## config.mk

```make
export PLATFORM = asap7
export DESIGN_NAME = cdb_arbiter
export DESIGN_NICKNAME = d
export VERILOG_FILES = /design/src/rtl/cdb_arbiter.sv
export SDC_FILE = /design/constraint.sdc
export NUM_CORES = 1
export LEC_CHECK = 0
export BUFFER_PORTS_ARGS = -buffer_cell BUFx4_ASAP7_75t_R
export CAP_MARGIN = 20
export CORE_ASPECT_RATIO = 1.4
export CORE_MARGIN = 1
export CORE_UTILIZATION = 44
export CORNER = TC
export DETAILED_ROUTE_END_ITERATION = 6
export PLACE_DENSITY_LB_ADDON = 0.2
export SYNTH_ARGS = -nofsm -noshare
export SYNTH_HDL_FRONTEND = slang
export SYNTH_SLANG_ARGS = --single-unit
```

## constraint.sdc

```tcl
# times in ps, capacitances in fF
create_clock -name clock -period 359 [get_ports clock]
set_clock_uncertainty 10 [all_clocks]
set_input_delay 35.9 -clock clock [delete_from_list [all_inputs] [get_ports clock]]
set_output_delay 35.9 -clock clock [all_outputs]
set_load 1 [all_outputs]
```

## src/rtl/cdb_arbiter.sv

```systemverilog
// Common data bus arbiter: grants up to CDB_WIDTH completing FUs per cycle with rotating
// priority and broadcasts their packets on the CDB one cycle later.
module cdb_arbiter #(
  parameter int unsigned NUM_FU    = 4,
  parameter int unsigned CDB_WIDTH = 2,
  parameter int unsigned RESULT_W  = 32,
  parameter int unsigned TAG_W     = 6,
  localparam int unsigned PKT_W    = RESULT_W + TAG_W + 1,
  localparam int unsigned PTR_W    = (NUM_FU > 1) ? $clog2(NUM_FU) : 1,
  localparam int unsigned CNT_W    = $clog2(CDB_WIDTH + 1)
) (
  input  logic                                clock,
  input  logic                                reset,
  input  logic [NUM_FU-1:0]                   fu_req,
  input  logic [NUM_FU-1:0][PKT_W-1:0]        fu_result,
  output logic [NUM_FU-1:0]                   fu_gnt,
  output logic [CDB_WIDTH-1:0][PKT_W-1:0]     cdb_out,
  output logic [CNT_W-1:0]                    cdb_count
);

  localparam int unsigned SUM_W = PTR_W + 1;

  logic [PTR_W-1:0]                  rr_ptr;
  logic [PTR_W-1:0]                  ptr_next;
  logic [PTR_W-1:0]                  last_idx;
  logic [SUM_W-1:0]                  scan_sum;
  logic [NUM_FU-1:0][PTR_W-1:0]      scan_idx;
  logic [NUM_FU-1:0]                 eligible;
  logic [NUM_FU-1:0]                 gnt;
  logic [CDB_WIDTH-1:0][PTR_W-1:0]   slot_sel;
  logic [CDB_WIDTH-1:0]              slot_used;
  logic [CNT_W-1:0]                  n_gnt;

  // Scan order: rr_ptr, rr_ptr+1, ... modulo NUM_FU (NUM_FU need not be a power of two)
  always_comb begin
    scan_sum = '0;
    scan_idx = '0;
    for (int j = 0; j < NUM_FU; j++) begin
      scan_sum = {1'b0, rr_ptr} + SUM_W'(j);
      if (scan_sum >= SUM_W'(NUM_FU)) begin
        scan_sum = scan_sum - SUM_W'(NUM_FU);
      end
      scan_idx[j] = scan_sum[PTR_W-1:0];
    end
  end

  always_comb begin
    eligible = '0;
    for (int i = 0; i < NUM_FU; i++) begin
      eligible[i] = fu_req[i] & fu_result[i][0];
    end
  end

  // Take the first CDB_WIDTH eligible FUs in scan order; k-th grant lands in slot k
  always_comb begin
    gnt       = '0;
    slot_sel  = '0;
    slot_used = '0;
    n_gnt     = '0;
    last_idx  = rr_ptr;
    for (int j = 0; j < NUM_FU; j++) begin
      if (eligible[scan_idx[j]] && (n_gnt < CNT_W'(CDB_WIDTH))) begin
        gnt[scan_idx[j]] = 1'b1;
        for (int k = 0; k < CDB_WIDTH; k++) begin
          if (n_gnt == CNT_W'(k)) begin
            slot_sel[k]  = scan_idx[j];
            slot_used[k] = 1'b1;
          end
        end
        n_gnt    = n_gnt + CNT_W'(1);
        last_idx = scan_idx[j];
      end
    end
  end

  always_comb begin
    ptr_next = (last_idx == PTR_W'(NUM_FU - 1)) ? '0 : last_idx + PTR_W'(1);
    fu_gnt   = reset ? gnt : '0;
  end

  // Broadcast register: every slot is rewritten each cycle, unused slots cleared
  always_ff @(posedge clock) begin
    if (!reset) begin
      rr_ptr    <= '0;
      cdb_out   <= '0;
      cdb_count <= '0;
    end else begin
      if (n_gnt != '0) begin
        rr_ptr <= ptr_next;
      end
      for (int k = 0; k < CDB_WIDTH; k++) begin
        cdb_out[k] <= slot_used[k] ? fu_result[slot_sel[k]] : '0;
      end
      cdb_count <= n_gnt;
    end
  end

endmodule

```

==> results.tsv, run 1 <==
stage	metric	value	unit
critical_path	Startpoint Class	register	
clock_tree	H-tree depth	3	
synthesis	synth unique cells	39	
pwr	Worst IR Drop VDD	2.480	mV
timing	Max Freq	2871	MHz
global_routing	vias in the first global route	8057	
critical_path	Max FO, Critical Path	9	
placed_design	Port Buffers	245	
critical_path	Setup crit end kind	output pin	
placed_design	Post-Place Setup Slack	21.37	ps
final_layout	final instance area	119.8	sq um
synthesis	syn nets	930	
synthesis	most frequent cell after synthesis	OA211x2	
synthesis	cell taking the most area after synthesis	DFFHQNx1	
routing	DR vias/cell	8.246	
routing	DRC violations left	0	
synthesis	Post-synth top cells	OA211x2 (198), AO21x1 (125), BUFx2 (86)	
pwr	P_leak	119.8	nW
synthesis	Synth area leaders	DFFHQNx1 (26%), OA211x2 (25%), AO21x1 (12%)	
timing	max-slew violations	0	
routing	final wirelength	2824	um
floorplanning	Starting Density	45.04	%
global_routing	first-pass GRT wire length	4230	um
critical_path	slowest CP cell	DFFHQNx2	
synthesis	Seq cells post-synth	82	
clock_tree	clock insertion delay at the later pin of the skew report	67	ps
critical_path	CP bufs+invs	3	
hold_path	HP Class	in -> reg	
final_layout	Area Overhead vs Synth	31.34	%
clock_tree	root buf cell	BUFx4	
placed_design	DP Wirelength	2044	um
critical_path	Top delay family on crit path	flip-flops	
routing	drt pass-1 iters	4	
pwr	Power Dens Cells	8882	nW/um^2
timing	worst slew pin tran	109.1	ps
routing	Routed wire per std cell	2.563	um
outcome	outcome	finished, final reports clean	
job	max cap viols	0	
final_layout	# diodes	0	
floorplanning	Die X	14.17	um
routing	DRT iter0 DRCs	328	
global_routing	gr usage total	12.31	%
synthesis	sequential share of the synthesized area	26.22	%
timing	Final period util	97.04	%
routing	total number of vias	9087	
synthesis	Ys Warns	1	
final_layout	Total Nets Final	1135	
synthesis	synthesized cell area	91.20	sq um
critical_path	CP peak stage delay	78	ps
synthesis	Mapped Cells	768	
global_routing	total gr overflow	0	
clock_tree	CTS tree	built	
timing	RSZ-0062 raised after global routing	no	
floorplanning	Die Span Y	19.03	um
synthesis	ys flop type	DFFHQNx1	
timing	final setup vio count	0	
timing	final hold violations	0	
floorplanning	full die area	269.7	sq um
critical_path	Crit path depth	7	
critical_path	required time of the critical path	313	ps
critical_path	R2R cell count	8	
placed_design	Placer Congestion	0.5572	
critical_path	worst path arrival time	302	ps
timing	Slew headroom	65.90	%
clock_tree	clock-pin slew on the worst setup and hold paths	30	ps
synthesis	asr flop ratio synth	0	%
timing	final worst slack	10.64	ps
routing	DRT antenna net count	0	
placed_design	placed cell area	116.2	sq um
synthesis	post-synth top area share	26.22	%
clock_tree	CTS sink cnt	82	
final_layout	fin util	59.15	%
timing	setup TNS	0	ps
critical_path	CP cell instances	INVx3, BUFx3, AND2x2, OAI21x1, OA21x2, OA211x2, BUFx4	
clock_tree	clock buffer count from CTS	9	
final_layout	ratio of cells with drive above 1 in the final layout	56.54	%
synthesis	Mapped Avg Cell Area	0.1187	sq um
critical_path	Setup CP Type	reg -> out	
hold_path	hold path cells	3	
timing	min Tclk post-route	348.4	ps
global_routing	largest net degree at the start of global routing	53	
floorplanning	core area	202.5	sq um
clock_tree	Max clock buf depth	2	
floorplanning	Top Ports	246	
floorplanning	FP Rows	62	
[repair_timing]
action                                  4_1_cts  5_1_grt
hold buffers                                  1        6
resized for setup                             2        1
endpoints found under the hold margin         1        6
endpoints found under the setup margin        2        8
gates cloned                                  0        0
setup buffers                                 1        3
[stage by stage]
step	cells	hold WS, ps	total power [mW]
2_1_floorplan	768	37.84	0.6957
3_3_place_gp	1075	65.46	0.8331
3_5_place_dp	1075	65.32	0.8333
4_1_cts	1093	1.606	1.057
5_1_grt	1102	0.001867	1.094
6_report	1102	2.884	1.064
[placed cells by master, fill, tap and decap left out, types with 2 or more instances in the layout]
master / n
AND2x2: 8
AND3x1: 12
AND4x1: 5
AND4x2: 2
AO21x1: 125
AO221x1: 39
AO22x1: 34
AO22x2: 5
AO32x1: 6
AOI21x1: 4
AOI221x1: 3
BUFx2: 7
BUFx24: 2
BUFx3: 33
BUFx4: 254
BUFx4f: 2
BUFx6f: 13
DFFHQNx1: 80
DFFHQNx2: 2
INVx1: 83
INVx3: 2
MAJx2: 3
NAND2x1: 10
NOR2x1: 3
OA211x2: 198
OA21x2: 10
OA22x2: 3
OAI21x1: 6
OR3x1: 4
OR4x1: 6
[cells by family after synthesis]
group           Yosys count  synth area share (%)
fa+ha+maj                 3                0.4317
xor+xnor                  1                0.1759
simple gates             55                 5.707
compound gates          439                 54.61
buf+inv                 188                 12.85
flops                    82                 26.22
[metal layers]
layer / GRT usage [%] / routed length (um) / vias up / part of all wire (%)
M3: 25.31 / 1403 / 806 / 50
M2: 25.55 / 873 / 4747 / 31
M6: 0 / 0 / 0 / 0
M4: 3.251 / 341 / 173 / 12
M5: 5.893 / 205 / 0 / 7.3
M7: 0 / 0 / - / 0
M1: - / - / 3361 / -
[sequential cells by signal, indices dropped and copies added (netlist names)]
signal and count:
cdb_count 2, cdb_out 78, rr_ptr 2
[power breakdown]
group          internal (mW)  switching [mW]  total [mW]
Clock                  0.126           0.106       0.232
Combinational          0.263           0.238       0.502
Sequential             0.319          0.0111       0.330
Total                  0.708           0.356        1.06
[final timing paths]
path                  from          end  slack [ps]
min          fu_result[59]  cdb_out[20]           3
max              rr_ptr[1]    fu_gnt[1]          11
min reg2reg      rr_ptr[1]    rr_ptr[1]         132
max reg2reg      rr_ptr[0]  cdb_out[54]          17
[worst min-delay path, stage by stage]
cell,delay [ps]
BUFx4,23
AO21x1,20
AO22x1,19
[final cells by class]
cell class,instances,area (sq um)
Clock buffer,14,2.231
Fill cell,1160,82.71
Clock inverter,2,0.4228
Multi-Input combinational cell,498,55.56
Tap cell,124,3.616
Timing Repair Buffer,298,30.30
Inverter,84,3.703
Sequential cell,82,23.94
Note: power is estimated with default switching activity, not from simulation.
==> run 2, diff against run 1 <==
Settings changed: CORE_UTILIZATION 44 to 35.
Clock period 359 ps to 330 ps, I/O delays scaled along.
==> results.tsv, run 2 (synthesis results as in run 1) <==
stage	metric	value	unit
hold_path	Hold Crit Start	fu_result[70]	
floorplanning	full die area	330.0	sq um
routing	DRT antenna net count	0	
timing	final worst slack	-10.75	ps
timing	Final period util	103.3	%
global_routing	first-pass GRT wire length	4628	um
routing	drt pass-1 iters	4	
final_layout	largest registers	cdb_out x78, cdb_count x2, rr_ptr x2	
hold_path	HP Class	in -> reg	
critical_path	Reg2Reg Launch Point	rr_ptr[0]	
final_layout	max FFs per register	78	
pwr	Total Power	1.177	mW
clock_tree	H-tree depth	3	
clock_tree	CTS sink cnt	82	
pwr	P_leak	130.0	nW
job	max cap viols	0	
global_routing	total gr overflow	0	
floorplanning	core area	257.2	sq um
final_layout	# diodes	0	
final_layout	Layout Cells excl Fill	1186	
final_layout	commonest cells after routing, fill and taps aside	BUFx4 (252), OA211x2 (198), AO21x1 (125)	
placed_design	placed cell count	1095	
clock_tree	clock-pin slew on the worst setup and hold paths	26	ps
floorplanning	Starting Density	35.46	%
critical_path	Setup crit end kind	register	
clock_tree	root buf cell	BUFx4	
outcome	outcome	finished, violations left	
timing	max-slew violations	0	
final_layout	Area Overhead vs Synth	39.31	%
global_routing	vias in the first global route	8677	
final_layout	# fillers	1385	
final_layout	commonest non-fill, non-tap cell in the layout	BUFx4	
placed_design	Port Buffers	245	
global_routing	gr usage total	11.06	%
critical_path	crit path launch	rr_ptr[0]	
routing	total number of vias	9494	
final_layout	ratio of cells with drive above 1 in the final layout	59.37	%
timing	final setup vio count	10	
pwr	Power Dens Cells	9266	nW/um^2
timing	Max Freq	2935	MHz
placed_design	Placer Congestion	0.5568	
routing	Routed wire per std cell	2.702	um
routing	DRT iter0 DRCs	397	
final_layout	Largest Register	cdb_out	
critical_path	Max FO, Critical Path	54	
global_routing	largest net degree at the start of global routing	59	
critical_path	required time of the critical path	384	ps
timing	worst slew pin tran	113.9	ps
pwr	Worst IR Drop VDD	2.488	mV
final_layout	Total Nets Final	1203	
routing	DR vias/cell	8.005	
timing	RSZ-0062 raised after global routing	yes	
floorplanning	FP Rows	70	
clock_tree	clock insertion delay at the later pin of the skew report	67	ps
timing	final hold violations	0	
timing	min Tclk post-route	340.8	ps
floorplanning	Die Span Y	21.10	um
clock_tree	clock buffer count from CTS	9	
critical_path	worst path arrival time	395	ps
floorplanning	Die X	15.64	um
routing	final wirelength	3205	um
outcome	failing checks	setup timing	
floorplanning	Top Ports	246	
clock_tree	Max clock buf depth	2	
clock_tree	CTS tree	built	
placed_design	DP Wirelength	2169	um
critical_path	Setup CP Type	reg -> reg	
critical_path	Startpoint Class	register	
timing	Slew headroom	64.39	%
routing	DRC violations left	0	
## run 2: changes by cell type in the layout (fill, tap and decap cells not counted), sizes merged
| cell | previous run | this run |
|---|---|---|
| CKINVDC | 1 | 0 |
| BUF | 312 | 382 |
| INV | 85 | 84 |
## run 2: per-stage QoR
| step | util [%] | TNS [ps] | setup WS [ps] | hold slack, ps | instance area (sq um) |
|---|---|---|---|---|---|
| after global placement | 45.80 | 0 | 9.959 | 62.73 | 117.8 |
| after global routing | 49.40 | -152.5 | -13.29 | 0.09494 | 127.1 |
| after CTS | 47.73 | 0 | 0.005329 | 0.05167 | 122.7 |
| final | 49.40 | -76.68 | -10.75 | 3.192 | 127.1 |
| after detailed placement | 45.80 | 0 | 5.756 | 61.83 | 117.8 |
| after floorplan | - | 0 | 24.48 | 34.94 | 91.20 |
## run 2: repair_timing
item,4_1_cts,5_1_grt
endpoints found under the hold margin,24,18
hold buffers,38,23
gates cloned,0,4
setup buffers,2,8
resized for setup,6,34
endpoints found under the setup margin,3,65
pin swaps,0,12
## run 2: power breakdown
part           total [mW]  switching, mW  internal (mW)
Clock               0.208          0.107          0.101
Combinational       0.610          0.282          0.328
Sequential          0.359         0.0113          0.347
## run 2: worst max-delay path, stage by stage, from the launching register on
cell	delay, ps
DFFHQNx1	56
BUFx6f	26
BUFx12f	20
BUFx3	23
OA21x2	33
BUFx12f	25
OA211x2	51
AO221x1	30
OA211x2	35
## run 2: metal layers
metal  global-route usage (%)  vias to the layer above  wire, um
M1                          -                     3497         -
M2                      22.52                     4974      1036
M3                      23.13                      837      1610
M4                      2.820                      182       345
M5                      5.260                        2       212
M6                          0                        2         0
M7                          0                        -         0
## run 2: layout make-up
type	count	area (sq um)	share of cell area (%)
Sequential cell	82	23.93	18.83
Tap cell	140	4.082	3.213
Clock buffer	16	1.866	1.469
Inverter	84	3.689	2.903
Timing Repair Buffer	366	37.59	29.58
Multi-Input combinational cell	498	55.90	44.00
## run 2: path summary, 6_finish.rpt
kind | to | slack, ps | cells after the start
worst max register to register | cdb_out[50] | -11 | 8
worst max-delay path | cdb_out[50] | -11 | 8
worst min-delay path | cdb_out[31] | 3 | 3
worst min register to register | rr_ptr[0] | 121 | 4
==> run 3, diff against run 2 <==
--- a/constraint.sdc
+++ b/constraint.sdc
@@ -5,2 +5,2 @@
 set_output_delay 33 -clock clock [all_outputs]
-set_load 1 [all_outputs]
+set_load 2 [all_outputs]
==> results.tsv, run 3 (synthesis results as in run 1) <==
stage	metric	value	unit
critical_path	Setup crit end kind	register	
pwr	Total Power	1.190	mW
routing	M2 wire length	1036	um
critical_path	Setup CP Type	reg -> reg	
critical_path	CP cell instances	BUFx6f, BUFx6f, BUFx3, OA21x2, BUFx12f, OA211x2, AO221x1, OA211x2	
placed_design	Placer Congestion	0.5568	
clock_tree	clock-pin slew on the worst setup and hold paths	26	ps
pwr	Power Dens Cells	9367	nW/um^2
routing	final wirelength	3210	um
final_layout	Total Nets Final	1205	
routing	total number of vias	9480	
floorplanning	FP Rows	70	
hold_path	hold endpoint	cdb_out[31]	
final_layout	ratio of cells with drive above 1 in the final layout	59.45	%
timing	Max Freq	2936	MHz
timing	Worst Hold Slack	3.169	ps
final_layout	# diodes	0	
routing	DR vias/cell	7.980	
hold_path	Hold Crit Start	fu_result[70]	
timing	Final period util	103.2	%
hold_path	HP Class	in -> reg	
clock_tree	CTS sink cnt	82	
final_layout	Area Overhead vs Synth	39.34	%
final_layout	Largest Register	cdb_out	
pwr	Worst IR Drop VDD	2.489	mV
critical_path	flop2flop setup slack	-11	ps
clock_tree	clock insertion delay at the later pin of the skew report	67	ps
routing	DRC violations left	0	
routing	DRT iter0 DRCs	412	
timing	worst slew pin tran	112.7	ps
timing	final worst slack	-10.56	ps
timing	Slew headroom	64.77	%
global_routing	gr usage total	11.08	%
timing	final hold violations	0	
floorplanning	Die X	15.64	um
clock_tree	Max clock buf depth	2	
critical_path	CP peak stage delay	56	ps
clock_tree	H-tree depth	3	
final_layout	commonest cells after routing, fill and taps aside	BUFx4 (254), OA211x2 (198), AO21x1 (125)	
floorplanning	Die Span Y	21.10	um
routing	Routed wire per std cell	2.702	um
final_layout	largest registers	cdb_out x78, cdb_count x2, rr_ptr x2	
placed_design	DP Wirelength	2169	um
routing	M3 Wirelength	1620	um
timing	min Tclk post-route	340.6	ps
timing	RSZ-0062 raised after global routing	yes	
outcome	outcome	finished, violations left	
timing	max-slew violations	0	
hold_path	hold path cells	3	
clock_tree	root buf cell	BUFx4	
critical_path	worst reg2reg path endpoint	cdb_out[50]	
routing	drt pass-1 iters	4	
placed_design	placed cell area	117.8	sq um
outcome	failing checks	setup timing	
routing	DRT antenna net count	0	
final_layout	max FFs per register	78	
critical_path	worst path arrival time	395	ps
job	max cap viols	0	
floorplanning	full die area	330.0	sq um
critical_path	Reg2Reg Launch Point	rr_ptr[0]	
global_routing	first-pass GRT wire length	4637	um
pwr	P_leak	130.0	nW
floorplanning	Starting Density	35.46	%
placed_design	Port Buffers	245	
floorplanning	core area	257.2	sq um
global_routing	vias in the first global route	8702	
floorplanning	Top Ports	246	
critical_path	Startpoint Class	register	
timing	final setup vio count	12	
global_routing	largest net degree at the start of global routing	59	
critical_path	Max FO, Critical Path	54	
global_routing	total gr overflow	0	
final_layout	commonest non-fill, non-tap cell in the layout	BUFx4	
critical_path	R2R cell count	8	
routing	WL M4	337	um
critical_path	slowest CP cell	DFFHQNx1	
final_layout	final instance area	127.1	sq um
clock_tree	clock buffer count from CTS	9	
critical_path	required time of the critical path	384	ps
critical_path	CP bufs+invs	4	
critical_path	Top delay family on crit path	compound AO/OA/AOI/OAI gates	
clock_tree	CTS tree	built	
==> run 3: where the power goes <==
| group | switching (mW) | leakage (nW) | internal [mW] |
|---|---|---|---|
| registers | 0.0115 | 18.4 | 0.347 |
| logic | 0.294 | 109 | 0.329 |
| clock network | 0.107 | 2.34 | 0.101 |
| total | 0.413 | 130 | 0.778 |
==> run 3: worst min-delay path: stages <==
cell and delay (ps):
BUFx4 22, AO21x1 20, AO22x2 19
==> run 3: cell type report <==
class | instances | area (sq um)
Sequential cell | 82 | 23.93
Tap cell | 140 | 4.082
Multi-Input combinational cell | 498 | 55.84
Timing Repair Buffer | 368 | 37.67
Fill cell | 1386 | 130.1
Clock buffer | 16 | 1.866
Inverter | 84 | 3.689
==> run 3: what timing repair did <==
action	CTS	global route
setup buffers	4	9
gates resized for setup	8	27
pin swaps	0	14
hold buffers	38	23
cloned	0	4
hold endpoints to repair	24	18
endpoints found under the setup margin	4	66
==> run 3: layer usage <==
layer	vias up	share of wire (%)	global-route usage (%)
M7	-	0	0
M4	189	10	2.820
M3	801	50	23.20
M5	2	6.7	5.260
M6	2	0	0
M2	4985	32	22.55
M1	3501	-	-
==> run 3: metrics by stage <==
step	setup WS [ps]	setup TNS [ps]	util (%)	std cells
after floorplan	24.48	0	-	768
after global placement	9.959	0	45.80	1095
after detailed placement	5.756	0	45.80	1095
after CTS	0.9486	0	47.85	1153
after global routing	-13.85	-143.5	49.41	1188
final	-10.56	-74.90	49.41	1188
==> run 3: how the worst max path moves through the flow <==
stage                          from          end  depth (start not counted)
after floorplan           rr_ptr[0]  cdb_out[52]                          8
final                     rr_ptr[0]  cdb_out[50]                          8
after detailed placement  rr_ptr[1]  cdb_out[23]                          7
after global placement    rr_ptr[1]  cdb_out[36]                          7
after CTS                 rr_ptr[1]    fu_gnt[0]                          5
after global routing      rr_ptr[0]  cdb_out[50]                          8
